--- src/rtl/program_loader_if.sv ---
// Byte-stream and program-memory bundle between the UART side, the loader
// and the CPU's program memory / run control.
interface program_loader_if #(
  parameter int DATA_W = 16,
  parameter int ADDR_W = 11
);
  logic [7:0]        rx_data;
  logic              rx_done_tick;
  logic              pm_we;
  logic [ADDR_W-1:0] pm_addr;
  logic [DATA_W-1:0] pm_data;
  logic              tx_start;
  logic [7:0]        tx_data;
  logic              cpu_run;
  logic              loading;
  logic              bad_op;
  logic              err_count;

  // Loader side: consumes received bytes, drives memory, transmitter and CPU control.
  modport slave (
    input  rx_data, rx_done_tick,
    output pm_we, pm_addr, pm_data, tx_start, tx_data,
    output cpu_run, loading, bad_op, err_count
  );

  // Environment side: supplies received bytes, observes everything else.
  modport master (
    output rx_data, rx_done_tick,
    input  pm_we, pm_addr, pm_data, tx_start, tx_data,
    input  cpu_run, loading, bad_op, err_count
  );
endinterface

--- src/rtl/program_loader.sv ---
// Program loader for the accumulator CPU. Parses a framed byte stream
// (sync byte, word count, then high/low byte pairs), writes each assembled
// word into program memory, acknowledges with the word count through the
// UART transmitter and only then lets the CPU run.
module program_loader #(
  parameter int          DATA_W    = 16,
  parameter int          ADDR_W    = 11,
  parameter logic [7:0]  SYNC_BYTE = 8'hA5,
  parameter logic [4:0]  OPC_MAX   = 5'd7
) (
  input  logic          clk,
  input  logic          reset,
  program_loader_if.slave bus
);

  typedef enum logic [2:0] {
    IDLE,
    COUNT,
    HIGH,
    LOW,
    WRITE,
    DONE
  } state_t;

  state_t            state;
  state_t            stateNext;

  logic [7:0]        wordCount;
  logic [7:0]        wordIdx;
  logic [7:0]        highByte;
  logic [ADDR_W-1:0] pmAddr;
  logic [DATA_W-1:0] pmData;
  logic [7:0]        txData;
  logic              cpuRun;
  logic              badOp;
  logic              errCount;

  logic              rxTick;
  logic              startFrame;
  logic              zeroCount;
  logic              takeCount;
  logic              takeHigh;
  logic              takeLow;
  logic              lastWord;
  logic [4:0]        opcode;

  assign rxTick   = bus.rx_done_tick;
  assign lastWord = (wordIdx == (wordCount - 8'd1));
  assign opcode   = pmData[DATA_W-1 -: 5];

  // State register; reset aborts any frame in progress.
  always_ff @(posedge clk) begin
    if (reset) begin
      state <= IDLE;
    end else begin
      state <= stateNext;
    end
  end

  // Next-state and per-byte strobes; WRITE and DONE ignore incoming bytes.
  always_comb begin
    stateNext  = state;
    startFrame = 1'b0;
    zeroCount  = 1'b0;
    takeCount  = 1'b0;
    takeHigh   = 1'b0;
    takeLow    = 1'b0;
    case (state)
      IDLE: begin
        if (rxTick && (bus.rx_data == SYNC_BYTE)) begin
          startFrame = 1'b1;
          stateNext  = COUNT;
        end
      end
      COUNT: begin
        if (rxTick) begin
          if (bus.rx_data == 8'd0) begin
            zeroCount = 1'b1;
            stateNext = IDLE;
          end else begin
            takeCount = 1'b1;
            stateNext = HIGH;
          end
        end
      end
      HIGH: begin
        if (rxTick) begin
          takeHigh  = 1'b1;
          stateNext = LOW;
        end
      end
      LOW: begin
        if (rxTick) begin
          takeLow   = 1'b1;
          stateNext = WRITE;
        end
      end
      WRITE: begin
        stateNext = lastWord ? DONE : HIGH;
      end
      DONE: begin
        stateNext = IDLE;
      end
      default: begin
        stateNext = IDLE;
      end
    endcase
  end

  // Frame bookkeeping, memory write port, acknowledge byte and CPU run/flag control.
  always_ff @(posedge clk) begin
    if (reset) begin
      wordCount <= 8'd0;
      wordIdx   <= 8'd0;
      pmAddr    <= '0;
      pmData    <= '0;
      txData    <= 8'd0;
      cpuRun    <= 1'b0;
      badOp     <= 1'b0;
      errCount  <= 1'b0;
    end else begin
      if (startFrame) begin
        badOp    <= 1'b0;
        errCount <= 1'b0;
        cpuRun   <= 1'b0;
      end
      if (zeroCount) begin
        errCount <= 1'b1;
      end
      if (takeCount) begin
        wordCount <= bus.rx_data;
        wordIdx   <= 8'd0;
      end
      if (takeLow) begin
        pmAddr <= ADDR_W'(wordIdx);
        pmData <= {highByte, bus.rx_data};
      end
      if (state == WRITE) begin
        if (opcode > OPC_MAX) begin
          badOp <= 1'b1;
        end
        if (lastWord) begin
          txData <= wordCount;
        end else begin
          wordIdx <= wordIdx + 8'd1;
        end
      end
      if (state == DONE) begin
        cpuRun <= 1'b1;
      end
    end
  end

  // High byte of the word being assembled; only meaningful between HIGH and WRITE.
  always_ff @(posedge clk) begin
    if (takeHigh) begin
      highByte <= bus.rx_data;
    end
  end

  assign bus.pm_we     = (state == WRITE);
  assign bus.tx_start  = (state == DONE);
  assign bus.loading   = (state != IDLE);
  assign bus.pm_addr   = pmAddr;
  assign bus.pm_data   = pmData;
  assign bus.tx_data   = txData;
  assign bus.cpu_run   = cpuRun;
  assign bus.bad_op    = badOp;
  assign bus.err_count = errCount;

endmodule

--- src/flat_wrapper.sv ---
// flat-port wrapper written by rule: the top's interface ports become plain ports
module program_loader_flat 
#(
  parameter int          DATA_W    = 16,
  parameter int          ADDR_W    = 11,
  parameter logic [7:0]  SYNC_BYTE = 8'hA5,
  parameter logic [4:0]  OPC_MAX   = 5'd7
)
  (clk, reset, bus_rx_data, bus_rx_done_tick, bus_pm_we, bus_pm_addr, bus_pm_data, bus_tx_start, bus_tx_data, bus_cpu_run, bus_loading, bus_bad_op, bus_err_count);
  program_loader_if #(.DATA_W(DATA_W), .ADDR_W(ADDR_W)) bus_i ();
  input  logic clk;
  input  logic reset;
  input wire logic [$bits(bus_i.rx_data)-1:0] bus_rx_data;
  input wire logic [$bits(bus_i.rx_done_tick)-1:0] bus_rx_done_tick;
  output wire logic [$bits(bus_i.pm_we)-1:0] bus_pm_we;
  output wire logic [$bits(bus_i.pm_addr)-1:0] bus_pm_addr;
  output wire logic [$bits(bus_i.pm_data)-1:0] bus_pm_data;
  output wire logic [$bits(bus_i.tx_start)-1:0] bus_tx_start;
  output wire logic [$bits(bus_i.tx_data)-1:0] bus_tx_data;
  output wire logic [$bits(bus_i.cpu_run)-1:0] bus_cpu_run;
  output wire logic [$bits(bus_i.loading)-1:0] bus_loading;
  output wire logic [$bits(bus_i.bad_op)-1:0] bus_bad_op;
  output wire logic [$bits(bus_i.err_count)-1:0] bus_err_count;
  assign bus_i.rx_data = bus_rx_data;
  assign bus_i.rx_done_tick = bus_rx_done_tick;
  assign bus_pm_we = bus_i.pm_we;
  assign bus_pm_addr = bus_i.pm_addr;
  assign bus_pm_data = bus_i.pm_data;
  assign bus_tx_start = bus_i.tx_start;
  assign bus_tx_data = bus_i.tx_data;
  assign bus_cpu_run = bus_i.cpu_run;
  assign bus_loading = bus_i.loading;
  assign bus_bad_op = bus_i.bad_op;
  assign bus_err_count = bus_i.err_count;
  program_loader #(.DATA_W(DATA_W), .ADDR_W(ADDR_W), .SYNC_BYTE(SYNC_BYTE), .OPC_MAX(OPC_MAX)) u_core (.clk(clk), .reset(reset), .bus(bus_i));
endmodule
--- config.mk ---
export PLATFORM = asap7
export DESIGN_NAME = program_loader_flat
export DESIGN_NICKNAME = d
export VERILOG_FILES = /design/src/rtl/program_loader_if.sv /design/src/rtl/program_loader.sv /design/src/flat_wrapper.sv
export SDC_FILE = /design/constraint.sdc
export NUM_CORES = 1
export LEC_CHECK = 0
export BUFFER_PORTS_ARGS = -buffer_cell BUFx2_ASAP7_75t_R
export CORE_MARGIN = 3
export CORE_UTILIZATION = 45
export CORNER = TC
export DETAILED_ROUTE_END_ITERATION = 10
export PLACE_DENSITY = 0.67
export SLEW_MARGIN = 10
export SYNTH_ARGS = -nofsm -noshare
export SYNTH_HDL_FRONTEND = slang
export SYNTH_SLANG_ARGS = --single-unit
--- constraint.sdc ---
# times in ps, capacitances in fF
create_clock -name clk -period 760 [get_ports clk]
set_input_delay 114 -clock clk [delete_from_list [all_inputs] [get_ports clk]]
set_output_delay 114 -clock clk [all_outputs]
set_load 2 [all_outputs]
==> run metrics, run 1 <==
status=complete, no violations; post-detail-place hpwl=approximately 700 um; Clock H-tree levels=3; share of cells above drive strength 1=0.379; drt pass-1 iters=4; library cells used by synthesis=29; Setup crit end kind=output pin; I/O Buffers=48; Design Power=221 uW; # diodes=0; Static Leakage=0.0473 uW; Flop pwr share=0.531; Worst Path Required=646 ps; clk root buf=BUFx2; Detailed Route Iter0 Violations=about 90; Routed WL=922 um; DP Area=46.9 um2; # hold bufs at CTS=0; aggregate global routing overflow=0; Mapped Area=43.5 um2; die area=approximately 250 um2; CP max FO=13; vias in the first global route=2,785; Initial Util=0.471; design area=between 40 and 50 um2; Area growth syn-to-layout=12.2%; IO Count=52; # DRC=0; Setup Viol. Count Final=0; RSZ-0062 raised after global routing=no; vias after detailed routing=3,071; Crit path arrival time=325 ps; first-pass GRT wire length=~1.4 mm; Syn. warnings=1; GRT Util Overall=0.0447; Peak VDD IR=1610 uV; sw frac=0.287; Final Hold Fails=0; largest net degree at the start of global routing=44; Die Span X=between 15 and 20 um; Clock Latency Late Sink=65 ps; clk slew on worst S/H paths=41 ps; internal power=between 150 and 200 uW; Crit Path Class=reg -> out; FF-to-FF Start=u_core.wordCount[2]$_SDFFE_PP0P_; fmax=between 2 and 2.5 GHz; Non-Filler Instances=453; CTS Buf Count=9; Routed Antenna Nets=0; Hold Crit Start=u_core.highByte[4]$_DFFE_PP_; Syn Area/Cell=0.126 um2; Tcrit/Tclk final=0.578; area of the core=just over 90 um2; net load switching power=63.5 uW; placed cell count=roughly 440; critical path launch point type=flip-flop; Post-CTS Resized=0; Clock Power Share=0.327; Post-Route Setup TNS=0 ps; chip height=15.8 um; CTS tree=built; HP Class=reg -> reg; Gate Count Post-Synth=344; Slew @ Worst Pin=210 ps; pwr dens=4530 nW/um2; DR WL/cell=2.04 um; post-synthesis register bit count=62; CP startpoint=u_core.state[1]$_SDFFE_PP0P_; Slew Viols, Final=0; row count=35; clk sink count=62; Via-to-Cell Ratio=6.78; GPL Wtd Cong=0.559; sequential area share after synthesis=0.416; Filler Cells Inserted=502; Final #Nets=389; final worst clock skew=5.63 ps; max cap viols=0; Clock Path Buffers=2; minimum clock period=~440 ps; post-CTS setup buffers=0; relative slew slack=0.344; Logic pwr share=0.142
==> layer usage <==
metal | up-vias | track usage | routed length (um)
M5 | 4 | 0.0197 | 49
M6 | 0 | 0 | 0
M7 | - | 0 | 0
M1 | 1225 | - | -
M3 | 167 | 0.0815 | 411
M4 | 40 | 0.0312 | 120
M2 | 1635 | 0.0878 | 339
==> kinds of logic (layout without fill, tap and decap cells) <==
group | Yosys count | in the layout | share of synthesized area
other | 1 | 3 | 0.00101
AND/OR/NAND/NOR | 101 | 101 | 0.217
buffers and inverters | 87 | 124 | 0.112
XOR/XNOR | 10 | 10 | 0.0375
AO/OA/AOI/OAI | 83 | 83 | 0.216
flip-flops | 62 | 62 | 0.416
==> per-stage QoR <==
step           setup WS, ps  hold WS, ps   util
3_3_place_gp            367         67.6  0.508
2_1_floorplan           427         66.5      -
4_1_cts                 322         65.2  0.528
5_1_grt                 306         63.1  0.528
3_5_place_dp            366         67.7  0.508
6_report                321         65.7  0.528
==> worst max-delay path: stages (launching register included) <==
cell and delay (ps):
DFFHQNx1 88, NAND2x1 29, OR2x2 46, INVx1 54, BUFx2 39
==> sequential cells by signal, summed over array words and instances, names as in the netlist <==
name                  count
u_core.bus.bad_op         1
u_core.bus.cpu_run        1
u_core.bus.err_count      1
u_core.bus.pm_addr        8
u_core.bus.pm_data       16
u_core.bus.tx_data        8
u_core.highByte           8
u_core.state              3
u_core.wordCount          8
u_core.wordIdx            8
==> synthesized netlist by cell type <==
cell type	number	area, um2
DFFHQNx1	62	18.1
INVx1	59	2.58
OA211x2	42	4.90
NAND2x1	32	2.80
BUFx2	26	1.90
AO21x1	16	1.40
OA21x2	15	1.53
OR3x1	13	1.14
NOR2x1	11	0.962
OR2x2	10	0.875
AND4x1	8	0.816
AND3x1	6	0.525
AND5x1	6	0.700
OR4x1	6	0.612
XOR2x2	5	0.802
AND2x2	4	0.350
AO32x1	3	0.350
OR5x1	3	0.350
XNOR2x2	3	0.481
AO221x1	2	0.292
AOI221x1	2	0.408
NAND3x1	2	0.321
XNOR2x1	2	0.350
AO211x2	1	0.233
AOI211x1	1	0.175
AOI21x1	1	0.117
BUFx12f	1	0.262
BUFx6f	1	0.146
TIELOx1	1	0.0437
==> power groups by stage <==
stage	Sequential [uW]	Combinational (uW)	Clock [uW]
floorplan	121	29.8	0
global placement	122	31.0	0
detailed placement	122	31.3	0
CTS	118	31.4	73.2
global route	118	33.1	75.9
finish	118	31.3	72.3
==> placed cells by master (no fill, tap or decap), types with 3 or more instances in the layout <==
cell	Yosys	routed
OA211x2	42	42
OR4x1	6	6
AND4x1	8	8
BUFx2	26	57
OA21x2	15	15
TIELOx1	1	3
OR5x1	3	3
XNOR2x2	3	3
AND5x1	6	6
INVx6	0	3
DFFHQNx1	62	62
AND2x2	4	4
OR2x2	10	10
OR3x1	13	13
NAND2x1	32	32
XOR2x2	5	5
AND3x1	6	6
AO32x1	3	3
NOR2x1	11	11
AO21x1	16	16
INVx1	59	59
==> layout make-up <==
| type | instances | area, um2 | share of cell area |
|---|---|---|---|
| inverter | 59 | 2.58 | 0.0529 |
| sequential | 62 | 18.1 | 0.370 |
| timing repair buffer | 49 | 3.59 | 0.0735 |
| clock buffer | 10 | 1.09 | 0.0224 |
| clock inverter | 6 | 0.816 | 0.0167 |
| multi-input combinational | 194 | 20.5 | 0.420 |
| tap | 70 | 2.04 | 0.0418 |
| tie | 3 | 0.131 | 0.00269 |
==> worst paths after layout <==
path                                  endpoint  slack [ps]  cells after the start
setup / recovery                     bus_pm_we         321                      4
hold / removal    u_core.highByte[4]$_DFFE_PP_          66                      2
setup reg to reg  u_core.state[0]$_SDFFE_PP0P_         359                      6
hold reg to reg   u_core.highByte[4]$_DFFE_PP_          66                      2
(Power assumes the default switching activity.)
==> run 2, diff against run 1 <==
- ABC_AREA: unset -> 1
- PLACE_DENSITY: 0.67 -> 0.66
- clock period: 760 -> 410 ps (I/O delays scaled with it)
==> run 2 against run 1 <==
Die area is 9.8% higher; critical path type is now reg -> reg; global-route usage shrank 0.15 points; area after synthesis is 16% higher; count of clock-buffer cells in the layout decreased by 1; sequential power is 110% higher; combinational power increased to 7.5 times the previous value; worst hold slack worse by 49 ps; sequential share of layout area is 4.9 points lower; cell count grew 18%; total power grew to 2.7 times the previous value.
==> run metrics, run 2 <==
first-pass GRT wire length=1.56 mm (+8.5%); Seq. cell area=18.1 um2 (unchanged); largest net degree at the start of global routing=43 (-2.3%); fmax=2.69 GHz; I/O Buffers=48 (unchanged); Gate Count Post-Synth=415 (+21%); Area growth syn-to-layout=11.3%; FF-to-FF setup slack=39 ps (-320 ps); wire length on M4=130 um (+8.3%); post-detail-place hpwl=771 um (+12%); clk sink count=62 (unchanged); clk slew on worst S/H paths=42 ps (about the same); Final Hold Fails=0 (unchanged); M2 WL=371 um (+9.4%); Crit path arrival time=419 ps (+94 ps); post-CTS setup buffers=0 (unchanged); Peak VDD IR=3860 uV (+140%); row count=38 (+8.6%); RSZ-0062 raised after global routing=no; Synth async-reset ratio=0 (unchanged); most frequent cells in the layout=77 x INVx1, 66 x NAND2x1, 62 x DFFHQNx1, 57 x BUFx2, 33 x OA211x2; Design Power=599 uW (+170%); DR WL/cell=1.83 um (-10%); library cells used by synthesis=30 (+3.4%); largest delay contributor family on the critical path=simple AND/OR/NAND/NOR gates; vias in the first global route=3,125 (+12%); multi-input logic area=26.6 um2 (+30%); Post-CTS Resized=0 (unchanged); HP Class=in -> reg; # diodes=0 (unchanged); Final #Nets=466 (+20%); crit-path cells=NAND2x2 > NOR2x2 > XOR2x1 > XOR2x2 > NAND3x1 > OAI21x1 > NAND2x1 > AOI21x1; max reg flops=16 (unchanged); pwr dens=10,700 nW/um2 (+140%); Static Leakage=0.0506 uW (+6.9%); synth cell count leaders=77 x INVx1, 66 x NAND2x1, 62 x DFFHQNx1; worst stage delay on the critical path=93 ps (+5 ps); Syn Area/Cell=0.122 um2 (-3.8%); sequential area share after synthesis=0.358 (-0.0576); post-synthesis register bit count=62 (unchanged); die area=275 um2 (+9.8%); vias after detailed routing=3,241 (+5.5%); IO Count=52 (unchanged); Slowest-stage cell, CP=DFFHQNx1; minimum clock period=~370 ps; # hold bufs at CTS=0 (unchanged); commonest non-fill, non-tap cell in the layout=INVx1; WL M3=459 um (+12%); status=complete, no violations; Tcrit/Tclk final=0.905; most instantiated library cell after synthesis=INVx1; Routed Antenna Nets=0 (unchanged); CP max FO=9 (-4); max cap viols=0 (unchanged); Clock Latency Late Sink=66 ps (about the same); Routed WL=980 um (+6.3%); Clock Path Buffers=2 (unchanged); chip height=16.6 um (+4.8%); Worst Path Required=458 ps (-188 ps); Crit Path Class=reg -> reg; Clock H-tree levels=3 (unchanged); Post-Route Setup TNS=0 ps (unchanged); Yosys top cell by area=DFFHQNx1; Slew Viols, Final=0 (unchanged); relative slew slack=0.377 (+0.0322); CTS Buf Count=9 (unchanged); top cells by area, synth=DFFHQNx1 36%, NAND2x1 11%, OA211x2 7.6%; top routing layer in use=M5; # DRC=0 (unchanged); post-synth top area share=0.358 (-0.0576); Die Span X=16.6 um (+4.8%); Detailed Route Iter0 Violations=63 (-31%); Finished Core Util=0.520 (-0.00838); Syn. warnings=1 (unchanged); Buf+Inv Stages, Crit Path=0 (-2); Mapped Area=50.5 um2 (+16%); GRT Util Overall=0.0432 (-0.00148); Filler Cells Inserted=591 (+18%); aggregate global routing overflow=0 (unchanged); Initial Util=0.467 (-0.00353); GPL Wtd Cong=0.549 (-1.8%); share of cells above drive strength 1=0.313 (-0.0655); final worst clock skew=7.17 ps (+1.54 ps); Setup Viol. Count Final=0 (unchanged); critical path launch point type=flip-flop; top_reg_cell synth=DFFHQNx1; clk root buf=BUFx2; area of the core=108 um2 (+17%); Setup crit end kind=flip-flop; Slew @ Worst Pin=200 ps (-10.3 ps); drt pass-1 iters=3 (-1); Via-to-Cell Ratio=6.05 (-11%); CTS tree=built
run 2: final cells by class:
class / instances / share of cell area
well taps: 76 / 0.0394
clock buffers: 9 / 0.0117
inverters: 80 / 0.0636
flip-flops and latches: 62 / 0.322
repair buffers: 53 / 0.0711
tie cells: 3 / 0.00234
clock inverters: 7 / 0.0161
multi-input cells: 246 / 0.474
run 2: kinds of logic after synthesis:
logic type	count (synthesis)	synth area share
AND/OR/NAND/NOR	141	0.281
buffers and inverters	106	0.113
AO/OA/AOI/OAI	93	0.208
flip-flops	62	0.358
XOR/XNOR	12	0.0387
other	1	0.000866
run 2: through the flow:
step	cells	worst slack, ps	instance area, um2	hold WS (ps)
floorplan	417	99.2	50.6	63.6
global placement	520	56.0	54.6	62.9
detailed placement	520	49.5	54.6	63.2
CTS	536	39.4	56.2	15.2
global route	536	25.4	56.2	11.0
finish	536	38.9	56.2	16.7
run 2: routing by layer:
layer | up-vias | global-route usage
M7 | - | 0
M6 | 0 | 0
M5 | 0 | 0.00765
M4 | 28 | 0.0318
M3 | 132 | 0.0842
M2 | 1702 | 0.0868
M1 | 1379 | -
run 2: path summary, 6_finish.rpt:
path | from | endpoint | cells past startpoint
setup / recovery | u_core.wordCount[1]$_SDFFE_PP0P_ | u_core.wordIdx[3]$_SDFF_PP0_ | 8
hold / removal | bus_rx_data[1] | u_core.highByte[1]$_DFFE_PP_ | 2
setup reg to reg | u_core.wordCount[1]$_SDFFE_PP0P_ | u_core.wordIdx[3]$_SDFF_PP0_ | 8
hold reg to reg | u_core.bus.tx_data[5]$_SDFFE_PP0P_ | u_core.bus.tx_data[5]$_SDFFE_PP0P_ | 3
run 2: report_power, final:
| part | switching (uW) | total (uW) | internal, uW |
|---|---|---|---|
| registers | 27.6 | 250 | 223 |
| logic | 140 | 236 | 95.9 |
| clock network | 80.0 | 112 | 32.5 |
| total | 247 | 599 | 351 |
run 2: worst register-to-register path: stages (launching register included):
cell and delay (ps):
DFFHQNx1 93, NAND2x2 38, NOR2x2 30, XOR2x1 31, XOR2x2 46, NAND3x1 20
OAI21x1 57, NAND2x1 24, AOI21x1 14
==> run 3, diff against run 2 <==
- clock period: 410 -> 347 ps (I/O delays scaled with it)
==> run 3 against run 2 <==
Non-clock buffer count up 9; design area is 2.4% higher; register-to-register slack got worse by 24 ps; worst hold slack got worse by 5.8 ps; total power increased by 29%; wire length up 0.71%; global-route usage about the same; cell count up 1.7%; flip-flop and latch count did not move; core utilization up 1.2 points; critical path depth is 3 higher; first-iteration DRC count rose by 37%; critical path type unchanged; critical endpoint is now u_core.wordIdx[1]$_SDFF_PP0_.
==> run metrics, run 3 (synthesis gave the netlist of run 2 again) <==
Tcrit/Tclk final=0.958 (+0.0530); Die Span X=16.6 um (unchanged); Buf+Inv Stages, Crit Path=2 (+2); GRT Util Overall=0.0432 (about the same); CTS tree=built; clk sink count=62 (unchanged); design area=57.5 um2 (+2.4%); # hold bufs at CTS=0 (unchanged); commonest non-fill, non-tap cell in the layout=INVx1; net load switching power=282 uW (+14%); CP max FO=7 (-2); Slew @ Worst Pin=137 ps (-62.8 ps); Clock Latency Late Sink=64 ps (-2 ps); share of cells above drive strength 1=0.328 (+0.0153); DP Area=55.3 um2 (+1.3%); Initial Util=0.467 (unchanged); largest delay contributor family on the critical path=simple AND/OR/NAND/NOR gates; DR WL/cell=1.81 um (-0.95%); placed cell count=528 (+1.5%); internal power=488 uW (+39%); Detailed Route Iter0 Violations=86 (+37%); RSZ-0062 raised after global routing=no; GPL Wtd Cong=0.543 (-1.1%); # DRC=0 (unchanged); Post-Route Setup TNS=0 ps (unchanged); I/O Buffers=48 (unchanged); wire length on M4=123 um (-5.4%); final worst clock skew=7.23 ps (+0.0593 ps); Non-Filler Instances=545 (+1.7%); IO Count=52 (unchanged); Logic pwr share=0.380 (-0.014); Area growth syn-to-layout=13.9%; vias in the first global route=3,168 (+1.4%); Via-to-Cell Ratio=6.14 (+1.6%); HP Class=in -> reg; fmax=3.01 GHz (+12%); # diodes=0 (unchanged); Crit Path Class=reg -> reg; Routed WL=987 um (+0.71%); aggregate global routing overflow=0 (unchanged); M2 WL=367 um (-1.1%); Flop pwr share=0.376 (-0.042); clk slew on worst S/H paths=35 ps (-7 ps); critical path launch point type=flip-flop; crit-path cells=BUFx3 > XOR2x2 > NAND2x1 > NAND2x1 > OAI21x1 > NOR2x1 > NAND3x1 > OAI21x1 > BUFx3 > NAND2x1 > AOI21x1; Setup crit end kind=flip-flop; CTS Buf Count=9 (unchanged); largest net degree at the start of global routing=47 (+9.3%); Clock Power Share=0.244 (+0.056); WL M3=477 um (+3.9%); vias after detailed routing=3,348 (+3.3%); pwr dens=13,400 nW/um2 (+26%); minimum clock period=332 ps (-38.6 ps); Crit path arrival time=380 ps (-40 ps); worst stage delay on the critical path=70 ps (-23 ps); max reg flops=16 (unchanged); Slew Viols, Final=0 (unchanged); Slowest-stage cell, CP=DFFHQNx1; post-detail-place hpwl=782 um (+1.5%); drt pass-1 iters=4 (+1); status=complete, no violations; area of the core=108 um2 (unchanged); first-pass GRT wire length=1.56 mm (-0.13%); relative slew slack=0.573 (+0.196); Peak VDD IR=4790 uV (+24%); Static Leakage=0.0536 uW (+5.9%); sw frac=0.366 (-0.0474); Routed Antenna Nets=0 (unchanged); most frequent CP cell=NAND2x1; Clock Path Buffers=2 (unchanged); Clock H-tree levels=3 (unchanged); chip height=16.6 um (unchanged); Worst Path Required=394 ps (-64 ps); row count=38 (unchanged); clk root buf=BUFx2; most frequent cells in the layout=77 x INVx1, 66 x NAND2x1, 61 x DFFHQNx1, 58 x BUFx2, 33 x OA211x2; max cap viols=0 (unchanged); die area=275 um2 (unchanged); Final Hold Fails=0 (unchanged); Setup Viol. Count Final=0 (unchanged); Final #Nets=475 (+1.9%)
==> run 3: cell count changes in the layout (fill, tap and decap cells not counted) <==
cell and change:
BUFx4f +1, INVx6 -2, CKINVDCx5p33 -1, BUFx3 +9, DFFHQNx2 +1, BUFx10 +1, BUFx2 +1, BUFx24 +2
DFFHQNx1 -1, INVx3 -1, INVx5 -1
==> run 3: final timing paths <==
check | from | cells after the start | slack [ps] | to
max | u_core.wordCount[1]$_SDFFE_PP0P_ | 11 | 15 | u_core.wordIdx[1]$_SDFF_PP0_
min | bus_rx_data[4] | 2 | 11 | u_core.highByte[4]$_DFFE_PP_
max reg2reg | u_core.wordCount[1]$_SDFFE_PP0P_ | 11 | 15 | u_core.wordIdx[1]$_SDFF_PP0_
min reg2reg | u_core.bus.tx_data[0]$_SDFFE_PP0P_ | 3 | 62 | u_core.bus.tx_data[0]$_SDFFE_PP0P_
==> run 3: what timing repair did <==
item                                   CTS  global route
setup endpoints to repair                0             7
setup buffers                            0             1
endpoints found under the hold margin    0             0
resized for setup                        0             1
==> run 3: cell type report <==
| class | count | area (um2) |
|---|---|---|
| Fill cell | 617 | 50.5 |
| Timing Repair Buffer | 62 | 4.78 |
| Sequential cell | 62 | 18.1 |
| Clock inverter | 2 | 0.175 |
| Tap cell | 76 | 2.22 |
| Inverter | 80 | 3.57 |
| Multi-Input combinational cell | 246 | 26.6 |
| Clock buffer | 14 | 1.92 |
| Tie cell | 3 | 0.131 |
==> run 3: per-stage QoR <==
| stage | util | hold WS, ps | power [uW] | worst slack [ps] |
|---|---|---|---|---|
| 4_1_cts | 0.532 | 8.57 | 774 | 8.99 |
| 6_report | 0.533 | 10.9 | 770 | 14.6 |
| 3_5_place_dp | 0.512 | 63.3 | 593 | 15.5 |
| 2_1_floorplan | - | 62.9 | 562 | 36.2 |
| 5_1_grt | 0.533 | 4.78 | 799 | 1.73 |
| 3_3_place_gp | 0.512 | 62.9 | 591 | 18.1 |
==> run 3: power groups by stage <==
stage | Combinational (uW) | Clock, uW | Sequential (uW)
3_5_place_dp | 293 | 0 | 300
6_report | 293 | 188 | 290
3_3_place_gp | 291 | 0 | 300
4_1_cts | 293 | 190 | 290
5_1_grt | 309 | 197 | 292
2_1_floorplan | 271 | 0 | 291
==> run 3: per-layer routing <==
layer | up-vias | part of all wire | GRT usage
M7 | - | 0 | 0
M4 | 36 | 0.12 | 0.0293
M6 | 0 | 0 | 0
M1 | 1394 | - | -
M5 | 0 | 0.020 | 0.00978
M2 | 1806 | 0.37 | 0.0872
M3 | 112 | 0.48 | 0.0841
==> run 3: worst register-to-register path, stage delays in order (launching register included) <==
cell      delay [ps]
DFFHQNx1          70
BUFx3             34
XOR2x2            36
NAND2x1           10
NAND2x1           21
OAI21x1           17
NOR2x1            24
NAND3x1           24
OAI21x1           20
BUFx3             32
NAND2x1           17
AOI21x1           12
